Note: the PDK is modified. The flow below ran on IHP SG13G2 with a modified .lib file, in which the cells' delays, pin capacitances and power were randomly rescaled. The results are therefore not those of the original IHP SG13G2. The other PDK files (.lef, .gds, wire RC) are unchanged.

### config.mk
export PLATFORM = ihp-sg13g2
export DESIGN_NAME = k12a_mem_if
export DESIGN_NICKNAME = d
export VERILOG_FILES = /design/src/rtl/k12a_mem_if_pkg.sv /design/src/rtl/k12a_mem_if_wait_counter.sv /design/src/rtl/k12a_mem_if.sv
export SDC_FILE = /design/constraint.sdc
export NUM_CORES = 1
export LEC_CHECK = 0
export BUFFER_PORTS_ARGS = -buffer_cell sg13g2_buf_2
export CAP_MARGIN = 25
export CORE_MARGIN = 22
export CORE_UTILIZATION = 30
export DETAILED_ROUTE_END_ITERATION = 8
export HOLD_SLACK_MARGIN = 0.12
export LIB_FILES = /design/modified/sg13g2_stdcell_typ_1p20V_25C.lib
export SETUP_SLACK_MARGIN = 0.4
export SLEW_MARGIN = 20
export SYNTH_ARGS = -nofsm -noshare
export SYNTH_HDL_FRONTEND = slang
export SYNTH_SLANG_ARGS = --single-unit
### constraint.sdc
create_clock -name clock -period 1.14 [get_ports clock]
set_input_delay 0.228 -clock clock [delete_from_list [all_inputs] [get_ports clock]]
set_output_delay 0.228 -clock clock [all_outputs]
set_load 0.02 [all_outputs]
### src/rtl/k12a_mem_if_pkg.sv
// k12a_mem_if_pkg
//   Shared types and default constants for the k12a memory bus sequencer.
//   - mem_state_t : bus-cycle state encoding (IDLE, SETUP, ACCESS, HOLD)
//   - K12A_MEM_WAIT_DEFAULT / K12A_IO_WAIT_DEFAULT : default extra ACCESS cycles
//   - K12A_IO_BASE_DEFAULT : first address of the I/O region
package k12a_mem_if_pkg;

    typedef enum logic [1:0] {
        MEM_STATE_IDLE   = 2'd0,
        MEM_STATE_SETUP  = 2'd1,
        MEM_STATE_ACCESS = 2'd2,
        MEM_STATE_HOLD   = 2'd3
    } mem_state_t;

    localparam int          K12A_MEM_WAIT_DEFAULT = 1;
    localparam int          K12A_IO_WAIT_DEFAULT  = 3;
    localparam logic [15:0] K12A_IO_BASE_DEFAULT  = 16'hFF00;

    // Picks the per-region wait count, truncated to the 4-bit counter width.
    function automatic logic [3:0] waitFor(input logic isIo, input int memWait, input int ioWait);
        logic [3:0] w_value;
        w_value = isIo ? 4'(ioWait) : 4'(memWait);
        return w_value;
    endfunction

endpackage

### src/rtl/k12a_mem_if_wait_counter.sv
// k12a_wait_counter
//   4-bit loadable down-counter used to stretch the ACCESS phase.
//   Ports:
//     clock      - system clock, rising edge
//     reset_n    - asynchronous active-low reset (count clears to 0)
//     load       - load load_value into the counter (has priority over dec)
//     load_value - value to load
//     dec        - decrement by one; ignored when already zero
//     zero       - high while the count is zero
module k12a_wait_counter (
    input  logic       clock,
    input  logic       reset_n,
    input  logic       load,
    input  logic [3:0] load_value,
    input  logic       dec,
    output logic       zero
);

    logic [3:0] r_count;

    // Count register: load wins over decrement, and the count saturates at
    // zero so a stray dec can never wrap around to 15.
    always_ff @(posedge clock or negedge reset_n) begin
        if (!reset_n) begin
            r_count <= 4'd0;
        end else if (load) begin
            r_count <= load_value;
        end else if (dec && (r_count != 4'd0)) begin
            r_count <= r_count - 4'd1;
        end
    end

    assign zero = (r_count == 4'd0);

endmodule

### src/rtl/k12a_mem_if.sv
// k12a_mem_if
//   Bus-cycle sequencer between the k12a control unit and the external
//   asynchronous RAM / I/O bus. An access runs SETUP -> ACCESS (WAIT+1
//   cycles) -> HOLD, with the wait count chosen by the address region.
//   Ports:
//     clock, reset_n           - clock and asynchronous active-low reset
//     mem_start, mem_write     - access request and direction (sampled in IDLE)
//     addr_bus, wdata          - address and write data (sampled in IDLE)
//     mem_busy, mem_done       - busy outside IDLE, one-cycle done pulse in HOLD
//     rdata                    - last read data, held until the next read
//     ext_addr, ext_wdata      - latched address / write data to the bus
//     ext_wdata_oe             - write-data driver enable
//     ext_rdata                - read data from the bus
//     ext_ram_cs_n, ext_io_cs_n- active-low chip selects
//     ext_oe_n, ext_we_n       - active-low read / write strobes
module k12a_mem_if
    import k12a_mem_if_pkg::*;
#(
    parameter int          MEM_WAIT = K12A_MEM_WAIT_DEFAULT,
    parameter int          IO_WAIT  = K12A_IO_WAIT_DEFAULT,
    parameter logic [15:0] IO_BASE  = K12A_IO_BASE_DEFAULT
) (
    input  logic        clock,
    input  logic        reset_n,
    input  logic        mem_start,
    input  logic        mem_write,
    input  logic [15:0] addr_bus,
    input  logic [7:0]  wdata,
    output logic        mem_busy,
    output logic        mem_done,
    output logic [7:0]  rdata,
    output logic [15:0] ext_addr,
    output logic [7:0]  ext_wdata,
    output logic        ext_wdata_oe,
    input  logic [7:0]  ext_rdata,
    output logic        ext_ram_cs_n,
    output logic        ext_io_cs_n,
    output logic        ext_oe_n,
    output logic        ext_we_n
);

    mem_state_t  r_state;
    mem_state_t  w_next_state;
    logic        r_we;
    logic        r_is_io;
    logic [15:0] r_ext_addr;
    logic [7:0]  r_ext_wdata;
    logic [7:0]  r_rdata;
    logic        w_load;
    logic        w_dec;
    logic        w_zero;
    logic [3:0]  w_load_value;
    logic        w_accept;
    logic        w_capture;

    // A request is only honoured in IDLE; starts during a cycle are dropped.
    assign w_accept  = (r_state == MEM_STATE_IDLE) && mem_start;
    // Read data is sampled on the edge that leaves the last ACCESS cycle.
    assign w_capture = (r_state == MEM_STATE_ACCESS) && w_zero && !r_we;

    assign w_load_value = waitFor(r_is_io, MEM_WAIT, IO_WAIT);

    k12a_wait_counter u_wait_counter (
        .clock      (clock),
        .reset_n    (reset_n),
        .load       (w_load),
        .load_value (w_load_value),
        .dec        (w_dec),
        .zero       (w_zero)
    );

    always_ff @(posedge clock or negedge reset_n) begin
        if (!reset_n) begin
            r_state <= MEM_STATE_IDLE;
        end else begin
            r_state <= w_next_state;
        end
    end

    // Request latches: they only change when a new access is accepted, so
    // the external address and data stay stable through IDLE.
    always_ff @(posedge clock or negedge reset_n) begin
        if (!reset_n) begin
            r_we        <= 1'b0;
            r_is_io     <= 1'b0;
            r_ext_addr  <= 16'h0000;
            r_ext_wdata <= 8'h00;
        end else if (w_accept) begin
            r_we        <= mem_write;
            r_is_io     <= (addr_bus >= IO_BASE);
            r_ext_addr  <= addr_bus;
            r_ext_wdata <= wdata;
        end
    end

    always_ff @(posedge clock or negedge reset_n) begin
        if (!reset_n) begin
            r_rdata <= 8'h00;
        end else if (w_capture) begin
            r_rdata <= ext_rdata;
        end
    end

    // Next-state and wait-counter control.
    always_comb begin
        w_next_state = r_state;
        w_load       = 1'b0;
        w_dec        = 1'b0;
        unique case (r_state)
            MEM_STATE_IDLE: begin
                if (mem_start) begin
                    w_next_state = MEM_STATE_SETUP;
                end
            end
            MEM_STATE_SETUP: begin
                w_load       = 1'b1;
                w_next_state = MEM_STATE_ACCESS;
            end
            MEM_STATE_ACCESS: begin
                if (w_zero) begin
                    w_next_state = MEM_STATE_HOLD;
                end else begin
                    w_dec = 1'b1;
                end
            end
            MEM_STATE_HOLD: begin
                w_next_state = MEM_STATE_IDLE;
            end
            default: begin
                w_next_state = MEM_STATE_IDLE;
            end
        endcase
    end

    // Bus outputs decode from state and latched request only, so a reset
    // drops every strobe immediately and no input reaches an output.
    assign mem_busy     = (r_state != MEM_STATE_IDLE);
    assign mem_done     = (r_state == MEM_STATE_HOLD);
    assign ext_ram_cs_n = !(mem_busy && !r_is_io);
    assign ext_io_cs_n  = !(mem_busy && r_is_io);
    assign ext_oe_n     = !((r_state == MEM_STATE_ACCESS) && !r_we);
    assign ext_we_n     = !((r_state == MEM_STATE_ACCESS) && r_we);
    assign ext_wdata_oe = mem_busy && r_we;
    assign ext_addr     = r_ext_addr;
    assign ext_wdata    = r_ext_wdata;
    assign rdata        = r_rdata;

endmodule
### ihp-sg13g2_excerpts/config.mk
# Some lines of ihp-sg13g2/config.mk
# A value set with ?= is a default, which the design's own settings replace.
export DONT_USE_CELLS += \
sg13g2_lgcp_1 \
sg13g2_sighold \
sg13g2_slgcp_1 \
sg13g2_dfrbp_2
export MIN_ROUTING_LAYER    ?= Metal2
export MAX_ROUTING_LAYER    ?= Metal5
### ihp-sg13g2_excerpts/tech.lef
# Some lines of ihp-sg13g2/lef/sg13g2_tech.lef
LAYER Metal1
  TYPE ROUTING ;
  DIRECTION HORIZONTAL ;
  PITCH 0.42 ;
  WIDTH 0.16 ;
END Metal1
LAYER Metal2
  TYPE ROUTING ;
  DIRECTION VERTICAL ;
  PITCH 0.48 ;
  WIDTH 0.20 ;
END Metal2
LAYER Metal3
  TYPE ROUTING ;
  DIRECTION HORIZONTAL ;
  PITCH 0.42 ;
  WIDTH 0.20 ;
END Metal3
LAYER Metal4
  TYPE ROUTING ;
  DIRECTION VERTICAL ;
  PITCH 0.48 ;
  WIDTH 0.20 ;
END Metal4
LAYER Metal5
  TYPE ROUTING ;
  DIRECTION HORIZONTAL ;
  PITCH 0.42 ;
  WIDTH 0.20 ;
END Metal5
# Some lines of ihp-sg13g2/lef/sg13g2_stdcell.lef
SITE CoreSite
  CLASS CORE ;
  SIZE 0.48 BY 3.78 ;
END CoreSite
### ihp-sg13g2_excerpts/setRC.tcl
# Some lines of ihp-sg13g2/setRC.tcl
# kohm/um and pF/um, for estimates until the routed wires are extracted.
set_layer_rc -layer Metal2 -resistance 2.53519E-03 -capacitance 1.69121E-04
set_layer_rc -layer Metal3 -resistance 1.54329E-03 -capacitance 1.82832E-04
set_layer_rc -layer Metal4 -resistance 6.31424E-04 -capacitance 1.66454E-04
set_layer_rc -layer Metal5 -resistance 6.84051E-04 -capacitance 8.57431E-05
set_wire_rc -signal -resistance 2.07259E-03 -capacitance 1.73072E-04
set_wire_rc -clock -resistance 2.48603E-03 -capacitance 1.44812E-04
### ihp-sg13g2_excerpts/modified/cells.lib
/* modified .lib: these are not the original PDK's values */
/* Excerpt of the modified library that the flow read. Cells: for some kinds of gate, the type with
   the most total area after synthesis of run 1. It also covers part of the worst setup path after
   synthesis of run 1. Some of that path's arcs have their delay table, with only the index points
   near the path's slews and loads. Where several tables fit an arc's edges, the slowest sets its
   delay; tables that set no delay on this path are left out. Further tables are examples, with
   their first few index points only. Other cells, attributes and tables are omitted. */
/* /design/modified/sg13g2_stdcell_typ_1p20V_25C.lib (modified) */
library (sg13g2_stdcell_typ_1p20V_25C) {
  delay_model : table_lookup;
  capacitive_load_unit (1,pf);
  leakage_power_unit : "1pW";
  time_unit : "1ns";
  voltage_unit : "1V";
  nom_voltage : 1.2;
  power_lut_template (POWER_7x7ds1) {
    variable_1 : input_transition_time;
    variable_2 : total_output_net_capacitance;
  }
  lu_table_template (TIMING_DELAY_7x7ds1) {
    variable_1 : input_net_transition;
    variable_2 : total_output_net_capacitance;
  }
  power_lut_template (passive_POWER_7x1ds1) {
    variable_1 : input_transition_time;
  }
  cell (sg13g2_a21oi_1) {
    area : 9.072;
    cell_leakage_power : 74.41;
    pin (Y) {
      direction : "output";
      function : "!((A1*A2)+B1)";
      max_capacitance : 0.3;
      timing () {
        related_pin : "A1";
        timing_sense : negative_unate;
        timing_type : combinational;
        cell_rise (TIMING_DELAY_7x7ds1) {
          index_1 ("0.0186, 0.0966");
          index_2 ("0.001, 0.0234, 0.039");
          values ( \
            "0.0558231, 0.212657, 0.319796", \
            "0.0864509, 0.251283, 0.358927" \
          );
        }
      }
    }
    pin (A1) {
      direction : "input";
      capacitance : 0.00400851;
    }
    pin (A2) {
      direction : "input";
      capacitance : 0.00405582;
    }
    pin (B1) {
      direction : "input";
      capacitance : 0.00382813;
    }
  }
  cell (sg13g2_and3_1) {
    area : 12.7008;
    cell_leakage_power : 120.263;
    pin (X) {
      direction : "output";
      function : "(A*B*C)";
      max_capacitance : 0.3;
      timing () {
        related_pin : "C";
        timing_sense : positive_unate;
        timing_type : combinational;
        cell_rise (TIMING_DELAY_7x7ds1) {
          index_1 ("0.0966, 0.174, 0.3294");
          index_2 ("0.001, 0.0234, 0.039");
          values ( \
            "0.11352, 0.178889, 0.216736", \
            "0.13139, 0.198013, 0.236077", \
            "0.158653, 0.227846, 0.265909" \
          );
        }
      }
    }
    pin (A) {
      direction : "input";
      capacitance : 0.00367679;
    }
    pin (B) {
      direction : "input";
      capacitance : 0.00364589;
    }
    pin (C) {
      direction : "input";
      capacitance : 0.0036576;
    }
  }
  cell (sg13g2_buf_16) {
    area : 45.36;
    cell_leakage_power : 1191.44;
    pin (X) {
      direction : "output";
      function : "A";
      max_capacitance : 4.8;
      internal_power () {
        related_pin : "A";
        rise_power (POWER_7x7ds1) {
          index_1 ("0.0186, 0.0966");
          index_2 ("0.001, 0.3744, 0.624");
          values ( \
            "0.0410186, 0.0456469, 0.0459554", \
            "0.0403736, 0.043586, 0.0446522" \
          );
        }
      }
    }
    pin (A) {
      direction : "input";
      capacitance : 0.0236994;
    }
  }
  cell (sg13g2_buf_8) {
    area : 23.5872;
    pin (X) {
      direction : "output";
      function : "A";
      max_capacitance : 2.4;
      timing () {
        related_pin : "A";
        timing_sense : positive_unate;
        timing_type : combinational;
        cell_rise (TIMING_DELAY_7x7ds1) {
          index_1 ("0.0186, 0.0966, 0.174");
          index_2 ("0.001, 0.1872");
          values ( \
            "0.0653684, 0.150592", \
            "0.109604, 0.196203", \
            "0.138383, 0.22728" \
          );
        }
      }
    }
    pin (A) {
      direction : "input";
      capacitance : 0.0119064;
    }
  }
  cell (sg13g2_dfrbpq_1) {
    area : 48.9888;
    cell_leakage_power : 724.933;
    pin (Q) {
      direction : "output";
      function : "IQ";
      max_capacitance : 0.3;
      timing () {
        related_pin : "CLK";
        timing_sense : non_unate;
        timing_type : rising_edge;
        cell_fall (TIMING_DELAY_7x7ds1) {
          index_1 ("0.0186, 0.0966");
          index_2 ("0.0234, 0.039, 0.0648");
          values ( \
            "0.190297, 0.221795, 0.273782", \
            "0.224636, 0.256259, 0.308218" \
          );
        }
      }
    }
    pin (CLK) {
      direction : "input";
      capacitance : 0.00285277;
      internal_power () {
        rise_power (passive_POWER_7x1ds1) {
          index_1 ("0.0186, 0.0966");
          values ( \
            "0.00695948, 0.00671611" \
          );
        }
      }
    }
    pin (D) {
      direction : "input";
      capacitance : 0.00146221;
    }
    pin (RESET_B) {
      direction : "input";
      capacitance : 0.00523926;
    }
    ff (IQ,IQN) {
      clear : "RESET_B'";
      clocked_on : "CLK";
      next_state : "D";
    }
  }
  cell (sg13g2_inv_1) {
    area : 5.4432;
    cell_leakage_power : 86.9444;
    pin (Y) {
      direction : "output";
      function : "!(A)";
      max_capacitance : 0.3;
      timing () {
        related_pin : "A";
        timing_sense : negative_unate;
        timing_type : combinational;
        cell_rise (TIMING_DELAY_7x7ds1) {
          index_1 ("0.0186, 0.0966, 0.174");
          index_2 ("0.001, 0.0234");
          values ( \
            "0.0211816, 0.0874438", \
            "0.0410284, 0.1312", \
            "0.0509431, 0.165861" \
          );
        }
      }
    }
    pin (A) {
      direction : "input";
      capacitance : 0.00384238;
    }
  }
  cell (sg13g2_mux2_1) {
    area : 18.144;
    cell_leakage_power : 194.608;
    pin (X) {
      direction : "output";
      function : "(!S*A0)+(S*A1)";
      max_capacitance : 0.3;
      timing () {
        related_pin : "S";
        timing_sense : negative_unate;
        timing_type : combinational;
        when : "(A0 * !A1)";
        cell_fall (TIMING_DELAY_7x7ds1) {
          index_1 ("0.0186, 0.0966");
          index_2 ("0.001, 0.0234, 0.039");
          values ( \
            "0.164942, 0.243574, 0.286565", \
            "0.20467, 0.283216, 0.326353" \
          );
        }
      }
      internal_power () {
        related_pin : "S";
        rise_power (POWER_7x7ds1) {
          index_1 ("0.0186, 0.0966, 0.174");
          index_2 ("0.001, 0.0234, 0.039");
          values ( \
            "0.00880447, 0.00917365, 0.00920032", \
            "0.00871587, 0.00906633, 0.00912298", \
            "0.0086856, 0.00896739, 0.00902714" \
          );
        }
      }
    }
    pin (A0) {
      direction : "input";
      capacitance : 0.00286397;
    }
    pin (A1) {
      direction : "input";
      capacitance : 0.00297115;
    }
    pin (S) {
      direction : "input";
      capacitance : 0.00520182;
    }
  }
  cell (sg13g2_nand2_1) {
    area : 7.2576;
    cell_leakage_power : 90.1826;
    pin (Y) {
      direction : "output";
      function : "!(A*B)";
      max_capacitance : 0.3;
      timing () {
        related_pin : "A";
        timing_sense : negative_unate;
        timing_type : combinational;
        cell_rise (TIMING_DELAY_7x7ds1) {
          index_1 ("0.0186, 0.0966");
          index_2 ("0.001, 0.0234, 0.039");
          values ( \
            "0.0199918, 0.0764371, 0.114484", \
            "0.0384609, 0.113971, 0.153376" \
          );
        }
      }
    }
    pin (A) {
      direction : "input";
      capacitance : 0.0031168;
    }
    pin (B) {
      direction : "input";
      capacitance : 0.00321637;
    }
  }
  cell (sg13g2_nor2_1) {
    area : 7.2576;
    cell_leakage_power : 83.7527;
    pin (Y) {
      direction : "output";
      function : "!(A+B)";
      max_capacitance : 0.3;
    }
    pin (A) {
      direction : "input";
      capacitance : 0.00443939;
    }
    pin (B) {
      direction : "input";
      capacitance : 0.00426183;
    }
  }
  cell (sg13g2_nor4_2) {
    area : 21.7728;
    pin (Y) {
      direction : "output";
      function : "!(A+B+C+D)";
      max_capacitance : 0.6;
      timing () {
        related_pin : "A";
        timing_sense : negative_unate;
        timing_type : combinational;
        cell_rise (TIMING_DELAY_7x7ds1) {
          index_1 ("0.0186, 0.0966");
          index_2 ("0.001, 0.0468");
          values ( \
            "0.10342, 0.359086", \
            "0.127094, 0.383272" \
          );
        }
      }
    }
    pin (A) {
      direction : "input";
      capacitance : 0.00840796;
    }
    pin (B) {
      direction : "input";
      capacitance : 0.00834705;
    }
    pin (C) {
      direction : "input";
      capacitance : 0.00828121;
    }
    pin (D) {
      direction : "input";
      capacitance : 0.0080796;
    }
  }
  cell (sg13g2_o21ai_1) {
    area : 9.072;
    cell_leakage_power : 140.57;
    pin (Y) {
      direction : "output";
      function : "!((A1+A2)*B1)";
      max_capacitance : 0.3;
      timing () {
        related_pin : "A1";
        timing_sense : negative_unate;
        timing_type : combinational;
        cell_rise (TIMING_DELAY_7x7ds1) {
          index_1 ("0.0186, 0.0966, 0.174");
          index_2 ("0.001, 0.0234, 0.039");
          values ( \
            "0.0668415, 0.223627, 0.330984", \
            "0.0953483, 0.256032, 0.363672", \
            "0.113884, 0.283765, 0.391799" \
          );
        }
      }
    }
    pin (A1) {
      direction : "input";
      capacitance : 0.0047876;
    }
    pin (A2) {
      direction : "input";
      capacitance : 0.00474365;
    }
    pin (B1) {
      direction : "input";
      capacitance : 0.00455767;
    }
  }
  cell (sg13g2_or2_2) {
    area : 10.8864;
    cell_leakage_power : 173.163;
    pin (X) {
      direction : "output";
      function : "(A+B)";
      max_capacitance : 0.6;
      timing () {
        related_pin : "A";
        timing_sense : positive_unate;
        timing_type : combinational;
        cell_rise (TIMING_DELAY_7x7ds1) {
          index_1 ("0.0186, 0.0966, 0.174");
          index_2 ("0.001, 0.0468, 0.078");
          values ( \
            "0.0625828, 0.129896, 0.170931", \
            "0.101635, 0.16967, 0.210689", \
            "0.128312, 0.198362, 0.239313" \
          );
        }
      }
    }
    pin (A) {
      direction : "input";
      capacitance : 0.00373326;
    }
    pin (B) {
      direction : "input";
      capacitance : 0.00347112;
    }
  }
  cell (sg13g2_xor2_1) {
    area : 14.5152;
    cell_leakage_power : 138.613;
    pin (X) {
      direction : "output";
      function : "(A^B)";
      max_capacitance : 0.3;
      timing () {
        related_pin : "A";
        timing_sense : non_unate;
        timing_type : combinational;
        cell_rise (TIMING_DELAY_7x7ds1) {
          index_1 ("0.0186, 0.0966, 0.174");
          index_2 ("0.001, 0.0234");
          values ( \
            "0.0640116, 0.207827", \
            "0.0952002, 0.243906", \
            "0.114287, 0.274277" \
          );
        }
      }
    }
    pin (A) {
      direction : "input";
      capacitance : 0.00626234;
    }
    pin (B) {
      direction : "input";
      capacitance : 0.00559781;
    }
  }
}
The following results are with the modified .lib, not the original.
## Yosys cells after proc, flatten, opt, wreduce, memory -nomap -nowiden

Index checks and enable logic that the tools add are counted.

- Add/sub/neg operators: 1
- $lt $le $gt $ge: 1
- Equal/unequal tests: 5
- Multiplexer cells: 9
- Reduce and logical (&&, ||, !) cells: 21

Operators with widths:

| cell | count |
|---|---|
| $ge 16x16->1 const B | 1 |
| $logic_and 1x1->1 | 9 |
| $mux 4 | 2 |
| $pmux 2 s4 | 1 |
| $logic_not 1->1 | 6 |
| $mux 2 | 3 |
| $eq 2x2->1 const B | 2 |
| $logic_not 4->1 | 1 |
| $ne 2x2->1 const B | 2 |
| $reduce_bool 2->1 | 2 |
| $reduce_bool 4->1 | 1 |
| $sub 4x1->4 const B | 1 |
| $mux 1 | 3 |
| $eq 2x1->1 const B | 1 |
| $logic_not 2->1 | 1 |
| $reduce_and 2->1 | 1 |

- Bits in registers: 40
- Bits of input ports: 36
- Output and inout port bits: 39
- Word-level logic and storage cells: 44

## Logic depth before layout (Yosys ltp)

Gate-level depths: netlist of run 1.

- Depth in word-level cells: 6
- Gate-level depth with buffers: 6
- Mapped depth without buffers: 3

## Hierarchy

From an unflattened synthesis of run 1, not the netlist that was laid out.

- Cells, all modules: 120
- Area total of the unflattened synthesis: 3051.8 µm²

Modules (own cells, without submodules):

| module | instances | cells each | area each (µm²) | sequential area each (µm²) |
|---|---|---|---|---|
| k12a_mem_if | 1 | 96 | 2654.5 | 1763.6 |
| k12a_wait_counter | 1 | 24 | 397.3 | 196.0 |

## Worst setup path after synthesis of run 1

No wires, ideal clock.

- Path kind: reg-to-reg
- From: register u_wait_counter.r_count[0]
- To: register r_rdata[0] (netlist: rdata[0])
- Setup time: 0.113 ns
- Arrival time: 0.869 ns
- Required time: 1.027 ns
- Slack: 0.158 ns
- Stages on the path, launching flop included: 5
- Buffers on the path: 1
- Cells stage by stage: dfrbpq_1 -> nor4_2 -> and3_1 -> buf_8 -> mux2_1

- Word-level cells in the longest chain between the ends: 3

Ends and longest elaborated chain:

| item | line | RTL |
|---|---|---|
| start, declared | k12a_mem_if_wait_counter.sv:19 | `logic [3:0] r_count;` |
| start signal, assigned | k12a_mem_if_wait_counter.sv:27 | `r_count <= load_value;` |
| start signal, assigned | k12a_mem_if_wait_counter.sv:29 | `r_count <= r_count - 4'd1;` |
| $logic_not 4->1 | k12a_mem_if_wait_counter.sv:33 | `assign zero = (r_count == 4'd0);` |
| $logic_and 1x1->1 (2 in series) | k12a_mem_if.sv:59 | `assign w_capture = (r_state == MEM_STATE_ACCESS) && w_zero && !r_we;` |
| end signal, assigned | k12a_mem_if.sv:100 | `r_rdata <= ext_rdata;` |
| end, declared | k12a_mem_if.sv:48 | `logic [7:0] r_rdata;` |

No other way between the ends.
A chain may end at the register's enable or synchronous reset.

## Worst setup path after layout of run 1

- From: register r_state[1]
- To: output port ext_oe_n

- Word-level cells in the longest chain between the ends: 3

Ends and longest elaborated chain:

| item | line | RTL |
|---|---|---|
| start, declared | k12a_mem_if.sv:42 | `mem_state_t r_state;` |
| start signal, assigned | k12a_mem_if.sv:76 | `r_state <= w_next_state;` |
| $eq 2x2->1 | k12a_mem_if.sv:141 | `assign ext_oe_n = !((r_state == MEM_STATE_ACCESS) && !r_we);` |
| $logic_and 1x1->1 | k12a_mem_if.sv:141 |  |
| $logic_not 1->1 | k12a_mem_if.sv:141 |  |
| end, declared | k12a_mem_if.sv:38 | `output logic ext_oe_n,` |

No other way between the ends.

## Cells and area after synthesis of run 1, for the excerpt's cell types

Instances and area:

| cell | count | total area (µm²) |
|---|---|---|
| dfrbpq_1 | 40 | 1959.6 |
| mux2_1 | 29 | 526.2 |
| buf_16 | 3 | 136.1 |
| buf_8 | 2 | 47.2 |
| o21ai_1 | 4 | 36.3 |
| nand2_1 | 4 | 29.0 |
| nor2_1 | 4 | 29.0 |
| a21oi_1 | 3 | 27.2 |
| inv_1 | 4 | 21.8 |
| nor4_2 | 1 | 21.8 |
| or2_2 | 2 | 21.8 |
| xor2_1 | 1 | 14.5 |
| and3_1 | 1 | 12.7 |
| types not in the excerpt (11) | 20 | 274.0 |
| total | 118 | 3157.1 |

## Cell delays on the worst setup path before layout of run 1

No wires, ideal clock.

- Path kind: reg-to-reg
- Launch clock arrival: 0.0000 ns

Arc by arc:

| cell | arc | edge in and out | input slew (ns) | fanout | output load (pF) | arc delay (ns) |
|---|---|---|---|---|---|---|
| dfrbpq_1 | CLK to Q | rise to fall | 0.0000 | 7 | 0.0306 | 0.1966 |
| nor4_2 | A to Y | fall to rise | 0.0911 | 4 | 0.0177 | 0.2188 |
| and3_1 | C to X | rise to rise | 0.1949 | 1 | 0.0121 | 0.1683 |
| buf_8 | A to X | rise to rise | 0.0590 | 8 | 0.0420 | 0.1072 |
| mux2_1 | S to X | rise to fall | 0.0419 | 1 | 0.0015 | 0.1785 |

- Arrival time: 0.8693 ns
- Required time: 1.0270 ns
- Slack: 0.1576 ns

The following results are with the modified .lib, not the original.
==> results of run 1 <==
[flip-flops by register name, indices dropped and copies added, names as in the netlist]
register,flops
ext_wdata,8
r_we,1
r_state,2
ext_addr,16
rdata,8
u_wait_counter.r_count,4
r_is_io,1
[cell type report]
class / instances / area [sq um] / area share
sequential: 40 / 2020 / 0.406
timing repair buffer: 120 / 1740 / 0.349
multi-input combinational: 69 / 1010 / 0.203
clock buffer: 15 / 174 / 0.0349
inverter: 4 / 39.9 / 0.00801
[layer usage]
| metal | track usage | part of all wire | up-vias |
|---|---|---|---|
| Metal3 | 0.0763 | 0.44 | 6 |
| Metal4 | 0 | 0.0037 | 0 |
| Metal5 | 0 | 0 | - |
| Metal1 | - | - | 702 |
| Metal2 | 0.121 | 0.56 | 592 |
[through the flow]
stage | hold WS [ns] | worst slack (ns)
after floorplan | 0.271 | 0.207
after global placement | 0.291 | 0.107
after detailed placement | 0.284 | 0.0763
after CTS | 0.130 | 0.0600
after global routing | 0.121 | 0.00252
final | 0.145 | 0.0482
[placed cells by master (no fill, tap or decap)]
cell type / instances
nand3_1: 3
nor2_2: 3
mux2_1: 29
buf_1: 32
nor2b_1: 1
nor3_1: 1
or2_2: 2
nor2_1: 2
nand2b_1: 1
mux2_2: 7
buf_4: 9
xor2_1: 1
nand2_2: 4
buf_16: 1
nor4_2: 1
dfrbpq_1: 6
nand4_1: 2
o21ai_1: 4
buf_2: 46
inv_2: 3
and2_1: 1
or3_2: 1
nor2b_2: 1
nand2_1: 1
dfrbpq_2: 34
dlygate4sd3_1: 3
a21oi_1: 3
and3_1: 1
buf_8: 44
inv_8: 1
[cell families after synthesis]
| kind of cell | synth area share |
|---|---|
| buffers and inverters | 0.0649 |
| muxes | 0.211 |
| and+or+nand+nor | 0.0787 |
| DFF | 0.621 |
| xor gates and xnor gates | 0.00460 |
| AOI/OAI and AO/OA | 0.0201 |
[power breakdown]
part	internal [W]	switching, W	total, W
Sequential	0.00183	0.000463	0.00229
Combinational	0.00141	0.00122	0.00263
Clock	0.000194	0.000348	0.000543
[timing repair]
action	CTS	global route
hold endpoints to repair	0	3
endpoints found under the setup margin	76	79
cloned	0	0
gates resized for setup	90	9
setup buffers	27	4
hold buffers	0	3
pin swaps	4	4
[worst reg2reg max path: cells and delay by family (launching register included)]
kind,cells,stage delay [ns]
DFF,1,0.21
muxes,1,0.17
buffers and inverters,3,0.38
and+or+nand+nor,2,0.20
[worst paths after layout]
| path | from | end | cells past startpoint |
|---|---|---|---|
| max | r_state[1] | ext_oe_n | 3 |
| min | addr_bus[1] | ext_addr[1] | 2 |
| max reg2reg | r_state[1] | ext_addr[13] | 6 |
| min reg2reg | u_wait_counter.r_count[3] | u_wait_counter.r_count[3] | 2 |
| max in group asynchronous | reset_n | r_we | 3 |
| min in group asynchronous | reset_n | u_wait_counter.r_count[1] | 1 |
==> tab_implementation.tex, run 1 <==
\begin{tabular}{lr}
\hline
Metric & Value \\
\hline
\multicolumn{2}{l}{\textbf{STA}} \\
\quad Total count of max-transition violations in the final report & 0 \\
\quad Slew at the pin closest to its max-slew limit & 0.272 ns \\
\quad Number of endpoints failing setup at the final stage & 0 \\
\quad Setup Total Neg Slack & 0 ns \\
\quad Tmin final & 1.09 ns \\
\quad Max Clk Rate & 916 MHz \\
\quad Share of the cycle needed by the critical path after routing & 0.958 \\
\quad Setup repair after global routing missed its margin & yes \\
\quad Rel. slew slack & 0.892 \\
\quad Clock tree skew after final layout & 0.00685 ns \\
\quad Number of hold violations in the final report & 0 \\
\quad Number of max-fanout violations in the final report & 0 \\
\multicolumn{2}{l}{\textbf{Synthesis}} \\
\quad Prevailing post-synth register cell & dfrbpq\_1 \\
\quad Yosys warns & 1 \\
\quad Count of mapped cells out of synthesis & 118 \\
\quad Dominant cell type by area after synthesis & dfrbpq\_1 \\
\quad Post-synthesis cell type count & 24 \\
\quad Cell types with the highest counts after synthesis & dfrbpq\_1 (40), mux2\_1 (29), mux2\_2 (7) \\
\quad Syn Std Cell Area & 3160 sq um \\
\quad Fraction of post-synthesis cell area in the top cell type by area & 0.621 \\
\quad Ranking of synthesized cells by area & dfrbpq\_1 (62\%), mux2\_1 (17\%), mux2\_2 (4.4\%) \\
\quad Most common cell in the netlist & dfrbpq\_1 \\
\quad Mean cell area of the mapped netlist & 26.8 sq um \\
\quad Number of register bits inferred by synthesis & 40 \\
\quad Sequential fraction of the synthesis area & 0.621 \\
\quad Post-Syn Nets & 154 \\
\multicolumn{2}{l}{\textbf{Place}} \\
\quad DP HPWL & 5210 um \\
\quad Routability-driven placement congestion ratio & 0.569 \\
\quad Cell count after placement & 199 \\
\quad Area after detailed placement & 3760 sq um \\
\quad Count of port buffers added during placement & 74 \\
\multicolumn{2}{l}{\textbf{Worst setup path}} \\
\quad List of cells traversed by the critical path & nor2b\_2 -> nand2\_2 -> buf\_2 \\
\quad Reg-to-reg slack, setup & 0.08 ns \\
\quad Data arrival at the endpoint of the critical path & 0.86 ns \\
\quad Max stage delay on crit path & 0.22 ns \\
\quad Crit. End Element & primary output \\
\quad Critical path buffers and inverters & 1 \\
\quad Worst Path Required & 0.91 ns \\
\quad Path type of the worst setup path & register to primary output \\
\quad Crit-path max FO & 5 \\
\quad Cell family with the largest share of critical-path delay & simple AND/OR/NAND/NOR gates \\
\quad Type of element launching the critical path & register \\
\quad Critical Path Slowest Stage Cell & dfrbpq\_2 \\
\multicolumn{2}{l}{\textbf{Global routing}} \\
\quad Total routing usage reported by global routing & 0.0480 \\
\quad Antenna violations before repair & 0 \\
\quad Number of global-route vias before repair & 1433 \\
\quad Pin count of the biggest net entering global routing & 9 \\
\quad Leftover overflow at the end of global routing & 0 \\
\quad First-pass GRT wire length & 10800 um \\
\multicolumn{2}{l}{\textbf{Finish}} \\
\quad P\&R area growth vs syn & 57.9\% \\
\quad Number of nets in the layout & 280 \\
\quad Cell area after layout & 4980 sq um \\
\quad Fill cell total of the finished layout & 558 \\
\quad Utilization after layout & 0.496 \\
\quad Count of non-filler cells in the finished layout & 248 \\
\quad Fraction of layout cells with a size suffix above 1 & 0.633 \\
\quad Antenna diode count & 0 \\
\multicolumn{2}{l}{\textbf{CTS}} \\
\quad Total clock buffers created by CTS & 9 \\
\quad Max Buffers Root-to-Sink & 2 \\
\quad Skew-Pair Late Insertion Delay & 0.29 ns \\
\quad Number of sinks driven by the clock tree & 40 \\
\quad TritonCTS clock tree & done \\
\quad Clk root buf & buf\_4 \\
\quad CTS H-tree depth & 3 \\
\quad Clock transition time at the flip-flop clock pins of the worst setup and hold paths & 0.05 ns \\
\multicolumn{2}{l}{\textbf{Floorplanning}} \\
\quad Core area & 10000 sq um \\
\quad Overall die width & 147 um \\
\quad Top-level I/O count & 75 \\
\quad Number of rows in the core area & 26 \\
\quad Die area & 21500 sq um \\
\quad Tap cells & 0 \\
\quad Overall die height & 147 um \\
\quad Starting utilization of the core area & 0.314 \\
\multicolumn{2}{l}{\textbf{Worst hold path}} \\
\quad Worst min-delay path category & primary input to register \\
\multicolumn{2}{l}{\textbf{Drt}} \\
\quad Total length of routed Metal4 wires & 28 um \\
\quad Post-detailed-route count of antenna-violating nets & 0 \\
\quad 1st-pass router iterations & 4 \\
\quad Number of DRC violations after detailed-routing iteration 0 & 45 \\
\quad Routed length on Metal2 & 4280 um \\
\quad Total vias in the final route & 1300 \\
\quad DRC violation count after routing & 0 \\
\quad Drt via density & 5.24 \\
\quad Routed wire length & 7660 um \\
\quad Metal3 WL & 3360 um \\
\quad Average wire per standard cell & 30.9 um \\
\multicolumn{2}{l}{\textbf{Power}} \\
\quad Total power & 0.00546 W \\
\quad Maximum vdd ir drop & 5.51 mV \\
\quad Leakage & 296 nW \\
\quad Pwr/cell area & 1100 nW/um\^{}2 \\
\multicolumn{2}{l}{\textbf{Flow run}} \\
\quad Count of max-cap constraint violations & 0 \\
\multicolumn{2}{l}{\textbf{Status}} \\
\quad Run status & completed \\
\hline
\end{tabular}
Power figures use the tool's default switching activity.
==> run 2, diff against run 1 <==
--- a/config.mk
+++ b/config.mk
@@ -7,2 +7,3 @@
 export LEC_CHECK = 0
+export ABC_AREA = 1
 export BUFFER_PORTS_ARGS = -buffer_cell sg13g2_buf_2
@@ -14,3 +15,3 @@
 export LIB_FILES = /design/modified/sg13g2_stdcell_typ_1p20V_25C.lib
-export SETUP_SLACK_MARGIN = 0.4
+export SETUP_SLACK_MARGIN = 0.02
 export SLEW_MARGIN = 20
==> constraint.sdc (replaced) <==
create_clock -name clock -period 1.14 [get_ports clock]
set_input_delay 0.057 -clock clock [delete_from_list [all_inputs] [get_ports clock]]
set_output_delay 0.057 -clock clock [all_outputs]
set_load 0.02 [all_outputs]
The following results are with the modified .lib, not the original.
==> run 2 against run 1 <==
  * Combinational power decreased by 33%
  * Critical endpoint unchanged
  * Synthesized cell count increased by 69%
  * Clock skew increased by 0.0012 ns
  * Highest routed layer unchanged
  * Sequential cell count unchanged
  * Register-to-register slack improved by 0.05 ns
  * Critical path type unchanged
  * Non-clock buffer count increased by 11
  * Wire length decreased by 4.5%
  * Sequential power decreased by 13%
  * Clock-buffer cell count decreased by 6
==> tab_implementation.tex, run 2 <==
\begin{tabular}{lr}
\hline
Metric & Value \\
\hline
\multicolumn{2}{l}{\textbf{Status}} \\
\quad Run status & completed \\
\multicolumn{2}{l}{\textbf{Place}} \\
\quad Routability-driven placement congestion ratio & 0.555 (-2.5\%) \\
\quad DP HPWL & 5490 um (+5.2\%) \\
\quad Cell count after placement & 284 (+43\%) \\
\quad Count of port buffers added during placement & 74 (unchanged) \\
\quad Area after detailed placement & 3970 sq um (+5.6\%) \\
\multicolumn{2}{l}{\textbf{Floorplanning}} \\
\quad Number of rows in the core area & 27 (+3.8\%) \\
\quad Die area & 21700 sq um (+0.76\%) \\
\quad Core area & 10500 sq um (+4.3\%) \\
\quad Overall die height & 147 um (+0.38\%) \\
\quad Overall die width & 147 um (+0.38\%) \\
\quad Top-level I/O count & 75 (unchanged) \\
\quad Tap cells & 0 (unchanged) \\
\quad Starting utilization of the core area & 0.304 (-0.00976) \\
\multicolumn{2}{l}{\textbf{Worst setup path}} \\
\quad Max stage delay on crit path & 0.20 ns (-0.02 ns) \\
\quad Critical path buffers and inverters & 5 (+4) \\
\quad Crit-path max FO & 4 (-1) \\
\quad Cell family with the largest share of critical-path delay & buffers and inverters \\
\quad Critical Path Slowest Stage Cell & dfrbpq\_2 \\
\quad Worst flop-to-flop path startpoint & r\_state[1] \\
\quad List of cells traversed by the critical path & inv\_4 -> nor2\_2 -> inv\_2 -> nor2\_2 -> buf\_2 -> inv\_2 -> buf\_8 \\
\quad Crit. End Element & primary output \\
\quad Path type of the worst setup path & register to primary output \\
\quad Data arrival at the endpoint of the critical path & 1.00 ns (+0.14 ns) \\
\quad Worst Path Required & 1.08 ns (+0.17 ns) \\
\quad Type of element launching the critical path & register \\
\quad Length in cells of the worst reg-to-reg path & 6 (unchanged) \\
\quad Worst reg2reg path endpoint & ext\_addr[4] \\
\quad Crit. path cell count & 7 (+4) \\
\quad Reg-to-reg slack, setup & 0.13 ns (+0.05 ns) \\
\multicolumn{2}{l}{\textbf{Synthesis}} \\
\quad Sequential fraction of the synthesis area & 0.614 (-0.00670) \\
\quad Area fraction in compound gates after synthesis & 0.0739 (+0.0538) \\
\quad Xor/xnor cell area share of the yosys netlist & 0 (-0.00460) \\
\quad Dominant cell type by area after synthesis & dfrbpq\_1 \\
\quad Cell types with the highest counts after synthesis & nand2\_1 (65), dfrbpq\_1 (40), inv\_1 (34) \\
\quad Main combinational cell family by area after synthesis & simple AND/OR/NAND/NOR gates \\
\quad Multiplexer share of the synthesized area & 0 (-0.211) \\
\quad Ranking of synthesized cells by area & dfrbpq\_1 (61\%), nand2\_1 (15\%), o21ai\_1 (7.4\%) \\
\quad Syn Std Cell Area & 3190 sq um (+1.1\%) \\
\quad Simple-gate portion of the synthesized area & 0.222 (+0.144) \\
\quad Yosys warns & 1 (unchanged) \\
\quad Prevailing post-synth register cell & dfrbpq\_1 \\
\quad Count of mapped cells out of synthesis & 199 (+69\%) \\
\quad Post-synthesis cell type count & 17 (-29\%) \\
\quad Most common cell in the netlist & nand2\_1 \\
\quad Fraction of post-synthesis cell area in the top cell type by area & 0.614 (-0.00670) \\
\quad Number of register bits inferred by synthesis & 40 (unchanged) \\
\quad Post-Syn Nets & 235 (+53\%) \\
\quad Mean cell area of the mapped netlist & 16.0 sq um (-40\%) \\
\multicolumn{2}{l}{\textbf{Finish}} \\
\quad P\&R area growth vs syn & 48.5\% \\
\quad Fill cell total of the finished layout & 656 (+18\%) \\
\quad Leading cell type in the layout, fill and taps excluded & buf\_2 \\
\quad Largest register FFs & 16 (unchanged) \\
\quad Antenna diode count & 0 (unchanged) \\
\quad Top library cells by usage in the layout, fill and taps aside & buf\_2 (80), nand2\_1 (64), dfrbpq\_1 (39) \\
\quad Number of nets in the layout & 371 (+33\%) \\
\quad Count of non-filler cells in the finished layout & 333 (+34\%) \\
\quad Cell area after layout & 4740 sq um (-4.9\%) \\
\quad Fraction of layout cells with a size suffix above 1 & 0.315 (-0.318) \\
\quad Utilization after layout & 0.452 (-0.0440) \\
\multicolumn{2}{l}{\textbf{Power}} \\
\quad Internal Dissipation & 0.00243 W (-29\%) \\
\quad Pwr/cell area & 894 nW/um\^{}2 (-18\%) \\
\quad Reg power frac & 0.473 (+0.054) \\
\quad Switching power & 0.00181 W (-11\%) \\
\quad Fraction of power spent switching nets & 0.427 (+0.0553) \\
\quad Combinational power share & 0.413 (-0.068) \\
\quad Leakage & 311 nW (+5.3\%) \\
\quad Share of total power in the clock network & 0.114 (+0.015) \\
\quad Maximum vdd ir drop & 9.97 mV (+81\%) \\
\multicolumn{2}{l}{\textbf{CTS}} \\
\quad TritonCTS clock tree & done \\
\quad Total clock buffers created by CTS & 9 (unchanged) \\
\quad Number of sinks driven by the clock tree & 40 (unchanged) \\
\quad Clock transition time at the flip-flop clock pins of the worst setup and hold paths & 0.05 ns (about the same) \\
\quad CTS H-tree depth & 3 (unchanged) \\
\quad Clk root buf & buf\_4 \\
\quad Max Buffers Root-to-Sink & 2 (unchanged) \\
\quad Skew-Pair Late Insertion Delay & 0.29 ns (about the same) \\
\multicolumn{2}{l}{\textbf{Global routing}} \\
\quad Number of global-route vias before repair & 1762 (+23\%) \\
\quad Total routing usage reported by global routing & 0.0480 (+0.0000504) \\
\quad Antenna violations before repair & 0 (unchanged) \\
\quad First-pass GRT wire length & 11200 um (+3.7\%) \\
\quad Leftover overflow at the end of global routing & 0 (unchanged) \\
\quad Pin count of the biggest net entering global routing & 9 (unchanged) \\
\multicolumn{2}{l}{\textbf{Drt}} \\
\quad DRC violation count after routing & 0 (unchanged) \\
\quad Post-detailed-route count of antenna-violating nets & 0 (unchanged) \\
\quad Routed wire length & 7320 um (-4.5\%) \\
\quad Drt via density & 4.86 (-7.4\%) \\
\quad Average wire per standard cell & 22.0 um (-29\%) \\
\quad 1st-pass router iterations & 4 (unchanged) \\
\quad Number of DRC violations after detailed-routing iteration 0 & 51 (+13\%) \\
\quad Total vias in the final route & 1617 (+24\%) \\
\multicolumn{2}{l}{\textbf{STA}} \\
\quad Share of the cycle needed by the critical path after routing & 0.930 (-0.0274) \\
\quad Setup repair after global routing missed its margin & yes \\
\quad Max Clk Rate & 943 MHz (+2.9\%) \\
\quad Total count of max-transition violations in the final report & 0 (unchanged) \\
\quad Number of hold violations in the final report & 0 (unchanged) \\
\quad Number of max-fanout violations in the final report & 0 (unchanged) \\
\quad Slew at the pin closest to its max-slew limit & 0.279 ns (+0.00734 ns) \\
\quad Clock tree skew after final layout & 0.00800 ns (+0.00116 ns) \\
\quad Number of endpoints failing setup at the final stage & 0 (unchanged) \\
\quad Tmin final & 1.06 ns (-0.0312 ns) \\
\quad Rel. slew slack & 0.889 (-0.00293) \\
\multicolumn{2}{l}{\textbf{Worst hold path}} \\
\quad Worst min-delay path category & register to register \\
\quad Number of cells on the worst hold path & 2 (unchanged) \\
\quad Worst Hold Endpoint & rdata[4] \\
\quad Start point of the worst min-delay path & rdata[4] \\
\multicolumn{2}{l}{\textbf{Flow run}} \\
\quad Count of max-cap constraint violations & 0 (unchanged) \\
\hline
\end{tabular}
[run 2: cell types whose count changed after synthesis, moves of 4 or more]
cell,before,now
inv_1,4,34
mux2_2,7,0
mux2_1,29,0
nand2_1,4,65
nand3_1,3,12
buf_4,0,4
o21ai_1,4,26
[run 2: power by group through the flow]
stage	Combinational (W)	Clock, W	Sequential, W
global route	0.00196	0.000563	0.00205
CTS	0.00174	0.000519	0.00201
detailed placement	0.00166	0	0.00202
global placement	0.00164	0	0.00201
finish	0.00175	0.000485	0.00200
floorplan	0.000744	0	0.00226
[run 2: worst max-delay path by stage]
| stage | endpoint | start | slack, ns |
|---|---|---|---|
| 2_1_floorplan | rdata[0] | r_state[1] | 0.31 |
| 3_3_place_gp | rdata[5] | r_state[1] | 0.14 |
| 3_5_place_dp | ext_wdata[1] | r_state[1] | 0.1 |
| 4_1_cts | ext_oe_n | r_state[0] | 0.02 |
| 5_1_grt | ext_oe_n | r_state[1] | -0.01 |
| 6_report | ext_oe_n | r_state[1] | 0.08 |
[run 2: repair_timing]
action                                  4_1_cts  5_1_grt
resized for setup                             2        5
setup buffers                                 3        2
endpoints found under the hold margin        40        0
pin swaps                                     1        2
hold buffers                                 35        0
endpoints found under the setup margin        1       13
[run 2: layout make-up]
cell class / instances / area (sq um) / area share
flip-flops and latches: 40 / 1960 / 0.414
multi-input cells: 116 / 949 / 0.200
inverters: 37 / 212 / 0.0448
clock buffers: 9 / 131 / 0.0276
repair buffers: 131 / 1490 / 0.314
[run 2: layer usage]
metal / wire length (um) / track usage
Metal5: 0 / 0
Metal4: 55 / 0
Metal3: 3210 / 0.0790
Metal2: 4050 / 0.117
[run 2: cell families after synthesis]
group                  after synthesis
buffers and inverters               43
AND/OR/NAND/NOR                     90
flip-flops                          40
AO/OA/AOI/OAI                       26
[run 2: worst min-delay path, stage by stage (launching register included)]
cell and delay, ns:
dfrbpq_1 0.17, nand2_1 0.03, nand2_1 0.03
[run 2: stage by stage]
stage                     total power [W]  setup TNS [ns]  setup slack (ns)  hold slack (ns)
after floorplan                   0.00301               0             0.312            0.145
after global placement            0.00365               0             0.142            0.233
after detailed placement          0.00368               0            0.0972            0.236
after CTS                         0.00426               0            0.0235            0.268
after global routing              0.00458         -0.0109           -0.0109            0.281
final                             0.00424               0            0.0794            0.268
==> run 3, diff against run 2 <==
- SYNTH_HIERARCHICAL: unset -> 1
The following results are with the modified .lib, not the original.
==> run 3 against run 2 <==
  * Synthesized cell count increased by 11%
  * Wire length is 3.8% higher
  * Cell count rose by 6.3%
  * Critical path depth decreased by 2
  * Die area rose by 5.6%
  * First-iteration DRC count is 35% higher
  * Non-clock buffer count rose by 3
  * Sequential cell count is the same
  * Clock power is 0.8% lower
  * Clock-buffer cell count is the same
  * Cell area increased by 3.3%
  * Combinational power rose by 6%
  * Largest cell class unchanged
  * Highest routed layer unchanged
==> tab_implementation.tex, run 3 <==
\begin{tabular}{lr}
\hline
Metric & Value \\
\hline
\multicolumn{2}{l}{\textbf{Status}} \\
\quad Run status & completed \\
\multicolumn{2}{l}{\textbf{STA}} \\
\quad Slew at the pin closest to its max-slew limit & 0.283 ns (+0.00343 ns) \\
\quad Setup repair after global routing missed its margin & no \\
\quad Setup Total Neg Slack & 0 ns (unchanged) \\
\quad Tmin final & 1.04 ns (-0.0183 ns) \\
\quad Max Clk Rate & 959 MHz (+1.8\%) \\
\quad Rel. slew slack & 0.887 (-0.00137) \\
\quad Total count of max-transition violations in the final report & 0 (unchanged) \\
\quad Number of max-fanout violations in the final report & 0 (unchanged) \\
\quad Share of the cycle needed by the critical path after routing & 0.914 (-0.0161) \\
\quad Number of hold violations in the final report & 0 (unchanged) \\
\quad Clock tree skew after final layout & 0.00472 ns (-0.00329 ns) \\
\quad Number of endpoints failing setup at the final stage & 0 (unchanged) \\
\multicolumn{2}{l}{\textbf{Synthesis}} \\
\quad Number of register bits inferred by synthesis & 40 (unchanged) \\
\quad Ranking of synthesized cells by area & dfrbpq\_1 (57\%), nand2\_1 (13\%), o21ai\_1 (7.4\%) \\
\quad Yosys warns & 4 (+3) \\
\quad Post-synthesis cell type count & 16 (-1) \\
\quad Fraction of post-synthesis cell area in the top cell type by area & 0.568 (-0.0456) \\
\quad Prevailing post-synth register cell & dfrbpq\_1 \\
\quad Dominant cell type by area after synthesis & dfrbpq\_1 \\
\quad Sequential fraction of the synthesis area & 0.568 (-0.0456) \\
\quad Count of mapped cells out of synthesis & 220 (+11\%) \\
\quad Most common cell in the netlist & nand2\_1 \\
\quad Mean cell area of the mapped netlist & 15.7 sq um (-2.3\%) \\
\quad Syn Std Cell Area & 3450 sq um (+8.0\%) \\
\quad Cell types with the highest counts after synthesis & nand2\_1 (60), dfrbpq\_1 (40), inv\_1 (40) \\
\multicolumn{2}{l}{\textbf{Worst setup path}} \\
\quad Path type of the worst setup path & register to primary output \\
\quad Crit. End Element & primary output \\
\quad Data arrival at the endpoint of the critical path & 0.99 ns (about the same) \\
\quad Max stage delay on crit path & 0.20 ns (about the same) \\
\quad Type of element launching the critical path & register \\
\quad Critical Path Slowest Stage Cell & dfrbpq\_2 \\
\quad Length in cells of the worst reg-to-reg path & 5 (-1) \\
\quad Reg-to-reg slack, setup & 0.14 ns (about the same) \\
\quad Worst flop-to-flop path startpoint & r\_state[0] \\
\quad Worst reg2reg path endpoint & ext\_wdata[2] \\
\quad List of cells traversed by the critical path & inv\_1 -> nor2\_2 -> buf\_2 -> nand2\_2 -> buf\_2 \\
\quad Crit-path max FO & 5 (+1) \\
\quad Most frequent CP cell & buf\_2 \\
\quad Worst Path Required & 1.08 ns (about the same) \\
\multicolumn{2}{l}{\textbf{CTS}} \\
\quad Clk root buf & buf\_4 \\
\quad TritonCTS clock tree & done \\
\quad Max Buffers Root-to-Sink & 2 (unchanged) \\
\quad Skew-Pair Late Insertion Delay & 0.29 ns (about the same) \\
\quad CTS H-tree depth & 3 (unchanged) \\
\quad Clock transition time at the flip-flop clock pins of the worst setup and hold paths & 0.05 ns (about the same) \\
\quad Number of sinks driven by the clock tree & 40 (unchanged) \\
\quad Total clock buffers created by CTS & 9 (unchanged) \\
\multicolumn{2}{l}{\textbf{Floorplanning}} \\
\quad Tap cells & 0 (unchanged) \\
\quad Top-level I/O count & 75 (unchanged) \\
\quad Overall die height & 151 um (+2.8\%) \\
\quad Die area & 22900 sq um (+5.6\%) \\
\quad Number of rows in the core area & 28 (+3.7\%) \\
\quad Starting utilization of the core area & 0.304 (about the same) \\
\quad Overall die width & 151 um (+2.8\%) \\
\quad Core area & 11300 sq um (+8.1\%) \\
\multicolumn{2}{l}{\textbf{Finish}} \\
\quad Fraction of layout cells with a size suffix above 1 & 0.316 (+0.00107) \\
\quad Top library cells by usage in the layout, fill and taps aside & buf\_2 (80), nand2\_1 (59), inv\_1 (39), dfrbpq\_1 (39), dlygate4sd3\_1 (35) \\
\quad Utilization after layout & 0.432 (-0.0200) \\
\quad P\&R area growth vs syn & 42.0\% \\
\quad Antenna diode count & 0 (unchanged) \\
\quad Largest register FFs & 16 (unchanged) \\
\quad Fill cell total of the finished layout & 690 (+5.2\%) \\
\quad Number of nets in the layout & 392 (+5.7\%) \\
\quad Leading cell type in the layout, fill and taps excluded & buf\_2 \\
\multicolumn{2}{l}{\textbf{Drt}} \\
\quad Total vias in the final route & 1711 (+5.8\%) \\
\quad DRC violation count after routing & 0 (unchanged) \\
\quad Number of DRC violations after detailed-routing iteration 0 & 69 (+35\%) \\
\quad 1st-pass router iterations & 4 (unchanged) \\
\quad Drt via density & 4.83 (-0.46\%) \\
\quad Average wire per standard cell & 21.5 um (-2.4\%) \\
\quad Routed wire length & 7600 um (+3.8\%) \\
\quad Post-detailed-route count of antenna-violating nets & 0 (unchanged) \\
\multicolumn{2}{l}{\textbf{Global routing}} \\
\quad Number of global-route vias before repair & 1837 (+4.3\%) \\
\quad Leftover overflow at the end of global routing & 0 (unchanged) \\
\quad Pin count of the biggest net entering global routing & 9 (unchanged) \\
\quad Antenna violations before repair & 0 (unchanged) \\
\quad Total routing usage reported by global routing & 0.0474 (-0.000569) \\
\quad First-pass GRT wire length & 11500 um (+2.8\%) \\
\multicolumn{2}{l}{\textbf{Power}} \\
\quad Maximum vdd ir drop & 8.35 mV (-16\%) \\
\quad Pwr/cell area & 892 nW/um\^{}2 (-0.17\%) \\
\quad Leakage & 348 nW (+12\%) \\
\quad Switching power & 0.00190 W (+5.1\%) \\
\quad Share of total power in the clock network & 0.110 (-0.004) \\
\quad Combinational power share & 0.423 (+0.010) \\
\quad Internal Dissipation & 0.00247 W (+1.7\%) \\
\quad Fraction of power spent switching nets & 0.435 (+0.00807) \\
\quad Reg power frac & 0.467 (-0.006) \\
\multicolumn{2}{l}{\textbf{Worst hold path}} \\
\quad Start point of the worst min-delay path & rdata[0] \\
\quad Worst min-delay path category & register to register \\
\quad Worst Hold Endpoint & rdata[0] \\
\quad Number of cells on the worst hold path & 2 (unchanged) \\
\multicolumn{2}{l}{\textbf{Flow run}} \\
\quad Count of max-cap constraint violations & 0 (unchanged) \\
\multicolumn{2}{l}{\textbf{Place}} \\
\quad DP HPWL & 5840 um (+6.5\%) \\
\quad Count of port buffers added during placement & 74 (unchanged) \\
\quad Routability-driven placement congestion ratio & 0.543 (-2.1\%) \\
\hline
\end{tabular}
[run 3: kinds of logic after synthesis]
family / share of synthesized area
and+or+nand+nor: 0.240
AOI/OAI and AO/OA: 0.0737
other: 0.00421
DFF: 0.568
buffers and inverters: 0.114
[run 3: metrics by stage]
stage	cell area (sq um)	worst slack (ns)	cells	total power, W	hold WS [ns]
after floorplan	3450	0.157	221	0.00318	0.145
after global placement	4120	0.169	306	0.00377	0.236
after detailed placement	4120	0.0979	306	0.00381	0.241
after CTS	4830	0.0242	350	0.00437	0.269
after global routing	4900	0.0103	354	0.00475	0.289
final	4900	0.0977	354	0.00437	0.266
[run 3: layout make-up]
type	instances	area, sq um	area share
Inverter	40	220	0.0448
Clock buffer	9	131	0.0267
Tie cell	3	21.8	0.00445
Multi-Input combinational cell	128	1090	0.222
Timing Repair Buffer	134	1470	0.301
Sequential cell	40	1960	0.401
[run 3: what timing repair did]
item	in CTS	in global routing
hold buffers	35	0
pin swaps	0	2
resized for setup	2	7
setup endpoints to repair	2	10
endpoints found under the hold margin	36	0
setup buffers	0	4
[run 3: critical path: cells and delay by family, from the launching register on]
kind	cells	cell delay, ns
buffers and inverters	3	0.32
and+or+nand+nor	2	0.17
DFF	1	0.20
[run 3: per-layer routing]
| layer | vias to the layer above | GRT usage | share of wire | wire (um) |
|---|---|---|---|---|
| Metal4 | 0 | 0 | 0.018 | 136 |
| Metal5 | - | 0 | 0 | 0 |
| Metal2 | 717 | 0.116 | 0.54 | 4130 |
| Metal1 | 972 | - | - | - |
| Metal3 | 22 | 0.0781 | 0.44 | 3330 |
[run 3: worst max-delay path by stage]
stage / from / end / slack, ns / cells after the start
after global placement: u_wait_counter/r_count[0] / rdata[6] / 0.17 / 6
after floorplan: u_wait_counter/r_count[0] / u_wait_counter/r_count[2] / 0.16 / 9
after detailed placement: u_wait_counter/r_count[0] / rdata[4] / 0.1 / 6
after CTS: r_state[1] / ext_oe_n / 0.02 / 5
final: r_state[1] / ext_oe_n / 0.1 / 5
after global routing: r_state[1] / ext_oe_n / 0.01 / 5
[run 3: power groups by stage]
stage                     Clock, W  Combinational [W]  Sequential (W)
after floorplan                  0           0.000895         0.00229
after global placement           0            0.00171         0.00206
after detailed placement         0            0.00176         0.00206
after CTS                 0.000504            0.00182         0.00204
after global routing      0.000569            0.00208         0.00210
final                     0.000481            0.00185         0.00204
